--- src/rtl/rr_arb_pkg.sv ---
// Shared types, sizes and the rotating-priority helper for the 8-way round-robin arbiter.
package rr_arb_pkg;

    localparam int N_REQ = 8;
    localparam int IDX_W = 3;

    typedef enum logic [1:0] {
        IDLE  = 2'd0,
        GRANT = 2'd1,
        GAP   = 2'd2
    } arb_state_t;

    // First set request scanning ptr, ptr+1, ... with modulo-8 wrap.
    function automatic logic [IDX_W-1:0] next_owner(input logic [N_REQ-1:0] req,
                                                     input logic [IDX_W-1:0] ptr);
        logic [IDX_W-1:0] idx;
        logic [IDX_W-1:0] cand;
        logic             found;
        idx   = ptr;
        found = 1'b0;
        for (int k = 0; k < N_REQ; k++) begin
            cand = ptr + IDX_W'(k);
            if (!found && req[cand]) begin
                idx   = cand;
                found = 1'b1;
            end
        end
        return idx;
    endfunction

endpackage

--- src/rtl/rr_arbiter_8_dec.sv ---
// Combinational 3-to-8 one-hot decode of the registered grant index, gated by the grant enable.
module gnt_onehot_dec
    import rr_arb_pkg::*;
(
    input  logic [IDX_W-1:0] idx_i,
    input  logic             en_i,
    output logic [N_REQ-1:0] onehot_o
);

    always_comb begin
        onehot_o = '0;
        for (int i = 0; i < N_REQ; i++) begin
            onehot_o[i] = en_i && (idx_i == IDX_W'(i));
        end
    end

endmodule

--- src/rtl/rr_arbiter_8.sv ---
// Round-robin arbiter for eight requesters with hold-until-release grants and a one-cycle turnaround.
// Optional hold-time limit enabled by defining RR_ARB_TIMEOUT_EN (limit set by MAX_HOLD).
module rr_arbiter_8
    import rr_arb_pkg::*;
#(
    parameter int MAX_HOLD = 16
) (
    input  logic             clk,
    input  logic             rst_n,
    input  logic [N_REQ-1:0] req,
    input  logic             done,
    output logic [N_REQ-1:0] gnt,
    output logic [IDX_W-1:0] gnt_idx,
    output logic             gnt_valid,
    output logic             timeout
);

    if (MAX_HOLD < 2 || MAX_HOLD > 255) begin : g_bad_max_hold
        $error("rr_arbiter_8: MAX_HOLD must be in 2..255");
    end

    arb_state_t       state_q, state_d;
    logic [IDX_W-1:0] ptr_q, ptr_d;
    logic [IDX_W-1:0] idx_q, idx_d;
    logic             vld_q, vld_d;
    logic             owner_rel;
    logic             hold_exp;

`ifdef RR_ARB_TIMEOUT_EN
    localparam logic [7:0] HOLD_LAST = 8'(MAX_HOLD - 1);

    logic [7:0] cnt_q, cnt_d;
    logic       timeout_q, timeout_d;

    assign hold_exp = (cnt_q == HOLD_LAST);
    assign timeout  = timeout_q;
`else
    assign hold_exp = 1'b0;
    assign timeout  = 1'b0;
`endif

    // done and a withdrawn owner request in the same cycle are one release.
    assign owner_rel = done || !req[idx_q];

    always_comb begin
        state_d = state_q;
        ptr_d   = ptr_q;
        idx_d   = idx_q;
        vld_d   = vld_q;
`ifdef RR_ARB_TIMEOUT_EN
        cnt_d     = cnt_q;
        timeout_d = 1'b0;
`endif
        case (state_q)
            IDLE: begin
                if (|req) begin
                    idx_d   = next_owner(req, ptr_q);
                    vld_d   = 1'b1;
                    state_d = GRANT;
`ifdef RR_ARB_TIMEOUT_EN
                    cnt_d   = 8'd0;
`endif
                end
            end
            GRANT: begin
                if (owner_rel || hold_exp) begin
                    state_d = GAP;
                    vld_d   = 1'b0;
                    ptr_d   = idx_q + 1'b1;
                end
`ifdef RR_ARB_TIMEOUT_EN
                timeout_d = hold_exp && !owner_rel;
                if (!(owner_rel || hold_exp)) begin
                    cnt_d = cnt_q + 8'd1;
                end
`endif
            end
            GAP: begin
                state_d = IDLE;
            end
            default: begin
                state_d = IDLE;
                vld_d   = 1'b0;
            end
        endcase
    end

    always_ff @(posedge clk or negedge rst_n) begin
        if (!rst_n) begin
            state_q <= IDLE;
            ptr_q   <= '0;
            idx_q   <= '0;
            vld_q   <= 1'b0;
        end else begin
            state_q <= state_d;
            ptr_q   <= ptr_d;
            idx_q   <= idx_d;
            vld_q   <= vld_d;
        end
    end

`ifdef RR_ARB_TIMEOUT_EN
    always_ff @(posedge clk or negedge rst_n) begin
        if (!rst_n) begin
            cnt_q     <= 8'd0;
            timeout_q <= 1'b0;
        end else begin
            cnt_q     <= cnt_d;
            timeout_q <= timeout_d;
        end
    end
`endif

    assign gnt_valid = vld_q;
    assign gnt_idx   = idx_q;

    gnt_onehot_dec u_dec (
        .idx_i    (idx_q),
        .en_i     (vld_q),
        .onehot_o (gnt)
    );

endmodule

--- config.mk ---
export PLATFORM = asap7
export DESIGN_NAME = rr_arbiter_8
export DESIGN_NICKNAME = d
export VERILOG_FILES = /design/src/rtl/rr_arb_pkg.sv /design/src/rtl/rr_arbiter_8_dec.sv /design/src/rtl/rr_arbiter_8.sv
export SDC_FILE = /design/constraint.sdc
export NUM_CORES = 1
export LEC_CHECK = 0
export BUFFER_PORTS_ARGS = -buffer_cell BUFx2_ASAP7_75t_R
export CAP_MARGIN = 25
export CORE_ASPECT_RATIO = 1.4
export CORE_UTILIZATION = 50
export CORNER = TC
export DETAILED_ROUTE_END_ITERATION = 8
export PLACE_DENSITY = 0.72
export REMOVE_ABC_BUFFERS = 1
export SYNTH_ARGS = -nofsm -noshare
export SYNTH_HDL_FRONTEND = slang
export SYNTH_SLANG_ARGS = --single-unit
--- constraint.sdc ---
# times in ps, capacitances in fF
create_clock -name clk -period 435 [get_ports clk]
set_input_delay 0 -clock clk [delete_from_list [all_inputs] [get_ports clk]]
set_output_delay 0 -clock clk [all_outputs]
set_load 0.5 [all_outputs]
# After elaboration in Yosys (flattened, before gate mapping)
# Cells that the tools add are included.
# Widths: inputs -> output; s select.
word_totals:
  ff_bits: 9
  input_bits: 11
  output_inout_bits: 13
  wordCells: 116
classes:
  addsub: 8
  order_cmp: 9
  eq_ne: 11
  n_mux: 52
  n_bitwise: 1
  n_reduce_logical: 31
op_table:
  columns: ["cell", "count"]
  rows:
  - ["$lt 3x4->1 const B", 9]
  - ["$mux 1", 32]
  - ["$bmux 1 s3", 9]
  - ["$mux 3", 7]
  - ["$logic_and 1x1->1", 15]
  - ["$add 3x3->3 const B", 4]
  - ["$eq 3x3->1 const B", 4]
  - ["$logic_not 1->1", 8]
  - ["$reduce_or 8->1", 1]
  - ["$add 3x1->3 const B", 2]
  - ["$add 3x2->3 const B", 2]
  - ["$eq 3x2->1 const B", 2]
  - ["$reduce_and 2->1", 3]
  - ["$mux 2", 2]
  - ["$ne 2x2->1 const B", 2]
  - ["$pmux 2 s2", 1]
  - ["$eq 3x1->1 const B", 1]
  - ["$logic_not 3->1", 1]
  - ["$pmux 1 s3", 1]
  - ["$reduce_and 3->1", 1]
  - ["$eq 2x1->1 const B", 1]
  - ["$eq 2x2->1 const B", 1]
  - ["$logic_not 2->1", 1]
  - ["$logic_or 1x1->1", 1]
  - ["$not 1->1", 1]

# Longest topological paths before layout
# Gate-level depths: netlist (run 1).
depth:
  ltp_word: 38
  depth_mapped: 11

# Modules after synthesis
# A second synthesis (run 1) with hierarchy kept.
unflattened:
  cells_unflattened: 191
  hier_area_um2: 21.243
by_module_without_submodules:
  columns: ["module", "n_inst", "cells_per_inst", "area_per_inst_um2"]
  rows:
  - ["rr_arbiter_8", 1, 179, 20.062]
  - ["gnt_onehot_dec", 1, 12, 1.181]

# Worst setup path after synthesis (run 1)
# No wires, ideal clock.
synth_timing:
  path_kind: "register to register"
  start: "register ptr_q[0]"
  end: "register idx_q[1] (netlist: gnt_idx[1])"
  setup_ps: 28.0
  arrival_time_ps: 354.4
  required_ps: 407.0
  path_slack_ps: 52.6
  stages_incl_launch_ff: 10
  path_buffers: 0
  period_less_slack_ps: 382.4
  path_cell_list: "DFFASRHQNx1 -> INVx1 -> OA211x2 -> OR3x1 -> AND4x2 -> AND3x4 -> AO32x1 -> OR3x1 -> AO21x1 -> AOI22x1"
synth_between:
  elab_chain_len: 38
  elab_cells_between_ends: 65
synth_rtl:
  columns: ["item", "line_no", "text"]
  rows:
  - ["start: declaration", "rr_arbiter_8.sv:23", "logic [IDX_W-1:0] ptr_q, ptr_d;"]
  - ["start signal: assignment", "rr_arbiter_8.sv:96", "ptr_q <= ptr_d;"]
  - ["$bmux 1 s3", "rr_arb_pkg.sv:23", "if (!found && req[cand]) begin"]
  - ["$mux 1 (not written as such)", "rr_arb_pkg.sv:23", null]
  - ["$mux 1", "rr_arb_pkg.sv:23", null]
  - ["$mux 1", "rr_arbiter_8.sv:56", "if (|req) begin"]
  - ["$mux 1", "rr_arbiter_8.sv:54", "case (state_q)"]
  - ["$logic_not 1->1", "rr_arb_pkg.sv:23", null]
  - ["$logic_and 1x1->1", "rr_arb_pkg.sv:23", null]
  - ["$mux 1", "rr_arb_pkg.sv:23", null]
  - ["[22 not listed]", null, null]
  - ["$logic_not 1->1", "rr_arb_pkg.sv:23", null]
  - ["$logic_and 1x1->1", "rr_arb_pkg.sv:23", null]
  - ["$mux 1", "rr_arb_pkg.sv:23", null]
  - ["$mux 1", "rr_arbiter_8.sv:56", null]
  - ["$mux 1", "rr_arbiter_8.sv:54", null]
  - ["$logic_not 1->1", "rr_arb_pkg.sv:23", null]
  - ["$logic_and 1x1->1", "rr_arb_pkg.sv:23", null]
  - ["$mux 3 *", "rr_arb_pkg.sv:23", null]
  - ["end signal: assignment", "rr_arbiter_8.sv:97", "idx_q <= idx_d;"]
  - ["end: declaration", "rr_arbiter_8.sv:24", "logic [IDX_W-1:0] idx_q, idx_d;"]
# Mark *: on every way between the ends. The rest lies on a longest branch, timed or not. The select of a mux whose other input is x is not followed.
# A chain may end at the register's enable or synchronous reset.

# Final worst setup path (run 1)
layout_timing:
  start: "register ptr_q[1]"
  end: "register idx_q[2] (netlist: gnt_idx[2])"
# The elaborated chain is that of the path after synthesis.

==> metrics.txt, run 1 <==
outcome=completed; DRT antenna net count=0; layout cell share with drive strength beyond 1=41.67%; Setup WS pre-CTS=between 30 and 40 ps; core area=39.37 µm²; Final HPWL DP=360.1 µm; area post-placement=23.55 µm²; Clock Sinks=9; Critical Path Source=ptr_q[1]; WS Path Type=flip-flop to flip-flop; R2R setup slack=21 ps; TritonCTS clock tree=built; Starting Density=52.37%; area grow syn2layout=16.69%; Inserted Clock Buffers=3; first-pass GRT wire length=704 µm; post-layout util=~60%; GR Overflow Total=0; DRT Pass-1 Iters=4; largest cells by area after synthesis=DFFASRHQNx1 17%, OA211x2 11%, AO21x1 6.4%, NAND2x1 5.9%, NOR2x1 5.5%; design area=24.06 µm²; multi-input logic area=between 15 and 20 µm²; Final Non-Filler Cells=270; largest net degree at the start of global routing=35; final worst path period share=between 90 and 100%; most common cell after layout, fill and taps aside=BUFx2; Synth Warn #=1; endpoints failing hold=0; max-cap viol count=0; worst reg2reg endpoint=gnt_idx[2]; Worst Path Arrival=450 ps; Reg-to-Reg Start=ptr_q[1]; FF+latch count, synth=9; fmax=2.414 GHz; number of remaining DRC errors=0; post-synth top area cell=DFFASRHQNx1; wire per inst=1.589 µm; Post-Route WL=429 µm; # rows=27; Nets=around 230; placed insts=263; register area=3.412 µm²; Die H=9.596 µm; Die ar.=around 70 µm²; Tmin final=between 400 and 500 ps; gpl congestion=between 0.5 and 0.6; CTS clk-pin slew, worst paths=19 ps; H-Tree Depth=1; Slew headroom=61.50%; Worst Slack Setup Final=20.79 ps; FILL cells=~250; Distinct cells, synth=34; Vias/cell=6.481; Post-Syn Instances=185; required time worst endpoint=471 ps; root buffer cell=BUFx2; Slew Limit Fails=0; final setup fails=0; post-synth top area share=16.55%; Max Fanout on Critical Path=34; Worst-Margin Slew=123.2 ps; Clock Path Buffers=2; Post-CTS Setup Repair Bufs=0; Hold Path Class=input port to async pin; worst skew pair latency=39 ps; via count=approximately 1800; end of the critical path=gnt_idx[2]; DRT iter0 DRCs=22; Total GRT Usage=7.411%; RSZ-0062 raised after global routing=no; Worst Reg-to-Reg Cells=10; # port buffers=22; Post-Route Skew=roughly 2.4 ps; I/O pin cnt=24; most frequent cells in the layout=29 x BUFx2, 22 x INVx1, 19 x OA211x2; Cell Area, Synth=roughly 21 µm²; Die Wd=approximately 7.4 µm; Synth Area per Inst=0.1114 µm²; Worst Setup End Kind=flip-flop; startpoint types=flip-flop; register area share after synthesis=16.55%; ANT cells=0; vias in the first global route=approximately 1600
-- cell families after synthesis --
| group | Yosys count | share of synthesized area [%] |
|---|---|---|
| other | 2 | 0.4243 |
| buffers and inverters | 31 | 9.123 |
| AND/OR/NAND/NOR | 77 | 36.42 |
| flip-flops | 9 | 16.55 |
| AO/OA/AOI/OAI | 58 | 31.26 |
| XOR/XNOR | 8 | 6.223 |
-- what timing repair did --
item                      in CTS  in global routing
resized for setup              0                  0
hold endpoints to repair       9                  0
hold buffers                   3                  0
-- state kept, by name, indices dropped and copies added, names as in the netlist --
signal / flops
state_q: 2
ptr_q: 3
gnt_valid: 1
gnt_idx: 3
-- metrics by stage --
step	setup TNS, ps	hold slack [ps]
detailed placement	0	1.870
finish	0	2.939
floorplan	-145.7	-21.16
CTS	0	3.216
global route	0	3.347
global placement	0	1.353
-- synthesized netlist by cell type, drive strengths merged --
library cell   n
AND3          11
OR3            9
OR5            1
OR4            1
NAND2         18
AND4           4
AO221          2
XNOR2          7
AOI21          1
NOR3           3
NAND3          1
AOI22          2
AOI211         1
BUF            9
NOR2          13
OA211         19
AO22           1
OA21           7
AND2          12
AO21          15
INV           22
TIEHI          1
AO32           2
DFFASRHQN      9
TIELO          1
OA22           1
OR2            4
XOR2           1
OAI21          7
-- per-layer routing --
metal / vias up / global-route usage, % / wire, µm
M3: 86 / 16.63 / 240
M2: 946 / 15.62 / 149
M1: 700 / - / -
M5: 0 / 2.315 / 12
M6: 0 / 0 / 0
M4: 18 / 0.9594 / 26
M7: - / 0 / 0
-- worst min path at each step --
| stage | startpoint | to | slack (ps) | depth (start not counted) |
|---|---|---|---|---|
| after global routing | rst_n | ptr_q[1] | 3 | 4 |
| after global placement | rst_n | ptr_q[0] | 1 | 1 |
| after detailed placement | rst_n | ptr_q[0] | 2 | 1 |
| after CTS | rst_n | ptr_q[1] | 3 | 4 |
| final | rst_n | ptr_q[1] | 3 | 4 |
| after floorplan | rst_n | gnt_idx[0] | -21 | 0 |
-- critical path, stage by stage (launching register included) --
cell and delay, ps:
DFFASRHQNx1 61, BUFx6f 35, OR2x2 40, XNOR2x2 33, OR3x1 23, AND4x2 47, AND3x4 33, AND4x2 45
NAND2x1 14, OA211x2 37, AO221x1 31
-- layout make-up --
| class | count | share of cell area, % |
|---|---|---|
| Clock buffer | 4 | 1.212 |
| Timing Repair Buffer | 28 | 8.909 |
| Tie cell | 10 | 1.818 |
| Multi-Input combinational cell | 143 | 63.33 |
| Inverter | 22 | 4.000 |
| Tap cell | 54 | 6.545 |
| Sequential cell | 9 | 14.18 |
Power of run 1 is not shown: default switching activity piles up to over one toggle a cycle in this logic, so the estimate is an artifact.
==> run 2, diff against run 1 <==
MAX_ROUTING_LAYER = M5   (was unset)
==> run 2 against run 1 <==
Net effect:
- die area unchanged
- largest cell class unchanged
- setup slack better by 2.2 ps
- core utilization rose by 0.15 points
- global-route usage up 2.2 points
- clock skew shrank 0.11 ps
- highest routed layer unchanged
- first-iteration DRC count down 36%
- cell count unchanged
- flip-flop and latch count unchanged
- clock-buffer cell count unchanged
- via count about the same
==> metrics.txt, run 2 (synthesized netlist as in run 1, its figures left out) <==
via count=between 1500 and 2000; setup TNS=0 ps; I/O pin cnt=24; vias in the first global route=1610; GRT M2 Usage=15.42%; post-CTS sizing=0; M3 Use GR=16.85%; endpoints failing hold=0; required time worst endpoint=470 ps; Inserted Clock Buffers=3; # port buffers=22; Die ar.=slightly above 70 µm²; Clock Sinks=9; first-pass GRT wire length=703 µm; Starting Density=52.37%; post-layout util=between 60% and 70%; Clock Path Buffers=2; Post-Route Skew=approximately 2.3 ps; DRT antenna net count=0; Hold Path Class=input port to async pin; register area=roughly 3.4 µm²; Worst Path Arrival=447 ps; placed insts=263; RSZ-0062 raised after global routing=no; worst skew pair latency=39 ps; Nets=228; Tmin final=roughly 400 ps; Slew headroom=between 60% and 70%; FILL cells=between 200 and 250; Max Fanout on Critical Path=12; CTS Hold Buffers Added=3; Slew Limit Fails=0; fmax=2.427 GHz; layout cell share with drive strength beyond 1=41.67%; Vias/cell=6.485; largest net degree at the start of global routing=35; H-Tree Depth=1; TritonCTS clock tree=built; routing usage on M4=0.5643%; Final Non-Filler Cells=270; Die Wd=roughly 7.4 µm; Final HPWL DP=368.6 µm; final worst path period share=94.71%; area grow syn2layout=16.97%; gpl congestion=0.5749; DRT Pass-1 Iters=3; WS Path Type=flip-flop to flip-flop; number of remaining DRC errors=0; Total GRT Usage=9.647%; CTS clk-pin slew, worst paths=18 ps; multi-input logic area=about 15 µm²; max-cap viol count=0; Worst-Margin Slew=125.1 ps; final setup fails=0; most used routing layer=M3; most frequent cells in the layout=29 x BUFx2, 22 x INVx1, 19 x OA211x2; most common cell after layout, fill and taps aside=BUFx2; Post-Route WL=432 µm; Fin Hold WS=3.368 ps; startpoint types=flip-flop; ANT cells=0; core area=roughly 39 µm²; DRT iter0 DRCs=14; Worst Setup End Kind=flip-flop; wire per inst=1.600 µm; root buffer cell=BUFx2; GR Overflow Total=0; Die H=9.596 µm; outcome=completed; # rows=27; Post-CTS Setup Repair Bufs=0
==> run 2: cell count changes in the layout (fill, tap and decap cells not counted) <==
cell | before | now
BUFx3 | 2 | 1
BUFx6f | 1 | 2
==> run 2: final timing paths <==
check | from | endpoint | slack, ps | cells after the start
min in group clk | done | state_q[0] | 19 | 5
max in group asynchronous | rst_n | ptr_q[2] | 415 | 4
setup reg to reg | ptr_q[0] | gnt_idx[2] | 23 | 10
hold / removal | rst_n | gnt_idx[2] | 3 | 4
hold reg to reg | ptr_q[2] | ptr_q[2] | 86 | 2
setup / recovery | ptr_q[0] | gnt_idx[2] | 23 | 10
==> run 2: final cells by class <==
| cell class | count | area share, % |
|---|---|---|
| flip-flops and latches | 9 | 14.15 |
| repair buffers | 28 | 9.129 |
| well taps | 54 | 6.530 |
| inverters | 22 | 3.990 |
| multi-input cells | 143 | 63.18 |
| tie cells | 10 | 1.814 |
| clock buffers | 4 | 1.209 |
==> run 2: critical path, cell delays in order (launching register included) <==
cell         delay, ps
DFFASRHQNx1         78
BUFx6f              33
OR2x2               30
XNOR2x2             33
OR3x1               24
AND4x2              48
AND3x4              34
AND4x2              44
NAND2x1             14
OA211x2             36
AO221x1             31
==> run 2: per-stage QoR <==
stage	area, µm²	setup WS, ps
after floorplan	20.05	-49.76
after global placement	23.61	33.37
after detailed placement	23.61	25.56
after CTS	24.12	23.54
after global routing	24.12	11.57
final	24.12	22.99
==> run 2: layer usage <==
metal  part of all wire (%)  wire length, µm
M2                       35              153
M3                       56              241
M5                      3.7               16
M4                      4.9               21
M7                        0                0
M6                        0                0
Power of run 2 is left out for the same reason.
==> run 3, diff against run 2 <==
==> constraint.sdc (replaced) <==
# times in ps, capacitances in fF
create_clock -name clk -period 435 [get_ports clk]
set_input_delay 21.75 -clock clk [delete_from_list [all_inputs] [get_ports clk]]
set_output_delay 21.75 -clock clk [all_outputs]
set_load 0.5 [all_outputs]
==> run 3 against run 2 <==
Net effect:
- non-clock buffer count is 1 lower
- first-iteration DRC count grew 14%
- critical path depth stayed put
- global-route usage hardly changed
- critical path type unchanged
==> metrics.txt, run 3 (synthesized netlist as in run 1, its figures left out) <==
Total GRT Usage=9.621%; CTS clk-pin slew, worst paths=roughly 18 ps; layout cell share with drive strength beyond 1=41.40%; Max Fanout on Critical Path=12; final worst path period share=94.79%; # port buffers=22; wire per inst=1.606 µm; Final HPWL DP=368.6 µm; fmax=approximately 2.4 GHz; CP cell instances=BUFx6f -> OR2x2 -> XNOR2x2 -> OR3x1 -> AND4x2 -> AND3x4 -> AND4x2 -> NAND2x1 -> OA211x2 -> AO221x1; Tmin final=412.3 ps; WL M3=approximately 240 µm; Nets=227; Clock Path Buffers=2; Die ar.=about 71 µm²; Hold Path Class=input port to async pin; via count=1752; endpoints failing hold=0; WS Path Type=flip-flop to flip-flop; slowest cell on the critical path=DFFASRHQNx1; Worst Slack Setup Final=around 23 ps; DRT antenna net count=0; GR Overflow Total=0; core area=39.37 µm²; setup TNS=0 ps; register area=3.412 µm²; gpl congestion=~0.57; FILL cells=243; root buffer cell=BUFx2; vias in the first global route=~1600; M4 wire length=about 21 µm; ANT cells=0; Post-CTS Setup Repair Bufs=0; multi-input logic area=approximately 15 µm²; Slew headroom=60.90%; DRT Pass-1 Iters=3; worst skew pair latency=39 ps; Setup WS pre-CTS=~26 ps; post-layout util=61.07%; Inserted Clock Buffers=3; Post-Route WL=432 µm; # rows=27; Starting Density=52.37%; DRT iter0 DRCs=16; Die Wd=7.426 µm; Die H=9.596 µm; TritonCTS clock tree=built; H-Tree Depth=1; Worst-Margin Slew=125.1 ps; number of remaining DRC errors=0; Vias/cell=6.513; largest net degree at the start of global routing=35; most common cell after layout, fill and taps aside=BUFx2; Most common cell on crit path=AND4x2; RSZ-0062 raised after global routing=no; M2 wire length=152 µm; Worst Setup End Kind=flip-flop; final setup fails=0; first-pass GRT wire length=702 µm; Max stage delay on crit path=78 ps; placed insts=263; area grow syn2layout=16.62%; max-cap viol count=0; outcome=completed; required time worst endpoint=470 ps; Final Non-Filler Cells=approximately 270; most frequent cells in the layout=28 x BUFx2, 22 x INVx1, 19 x OA211x2; Worst Path Arrival=approximately 450 ps; Clock Sinks=9; Slew Limit Fails=0; Post-Route Skew=roughly 2.3 ps; I/O pin cnt=24; startpoint types=flip-flop
run 3: changes by cell type in the layout (fill, tap and decap cells not counted):
cell   delta
BUFx2     -1
run 3: final cells by class:
cell class / instances / area share [%]
tie: 10 / 1.819
sequential: 9 / 14.19
multi-input combinational: 143 / 63.37
tap: 54 / 6.549
inverter: 22 / 4.002
clock buffer: 4 / 1.213
timing repair buffer: 27 / 8.854
run 3: worst max-delay path: cells and delay by family, from the launching register on:
family                    cells  cell delay [ps]
AOI/OAI and AO/OA             2               67
xor gates and xnor gates      1               33
buffers and inverters         1               33
DFF                           1               78
and+or+nand+nor               6              193
run 3: worst paths after layout:
kind | from | end | slack (ps) | depth (start not counted)
worst min-delay path | rst_n | gnt_idx[2] | 10 | 3
worst min register to register | ptr_q[2] | ptr_q[2] | 86 | 2
worst max-delay path | ptr_q[0] | gnt_idx[2] | 23 | 10
max in group asynchronous | rst_n | ptr_q[2] | 409 | 3
min in group clk | done | state_q[0] | 41 | 5
worst max register to register | ptr_q[0] | gnt_idx[2] | 23 | 10
run 3: what timing repair did:
action                                 in CTS  in global routing
gates resized for setup                     0                  0
hold buffers                                2                  0
endpoints found under the hold margin       9                  0
run 3: per-layer routing:
metal	up-vias	global-route usage, %	part of all wire (%)
M2	949	15.42	35
M7	-	-	0
M3	87	16.85	56
M5	0	2.789	3.7
M6	0	-	0
M4	18	0.5079	4.9
M1	698	-	-
run 3: through the flow:
stage,hold slack (ps),area [µm²]
finish,9.762,24.04
global placement,23.08,23.61
global route,9.002,24.04
floorplan,0.5873,20.05
detailed placement,23.48,23.61
CTS,9.910,24.04
Power of run 3 is left out for the same reason.
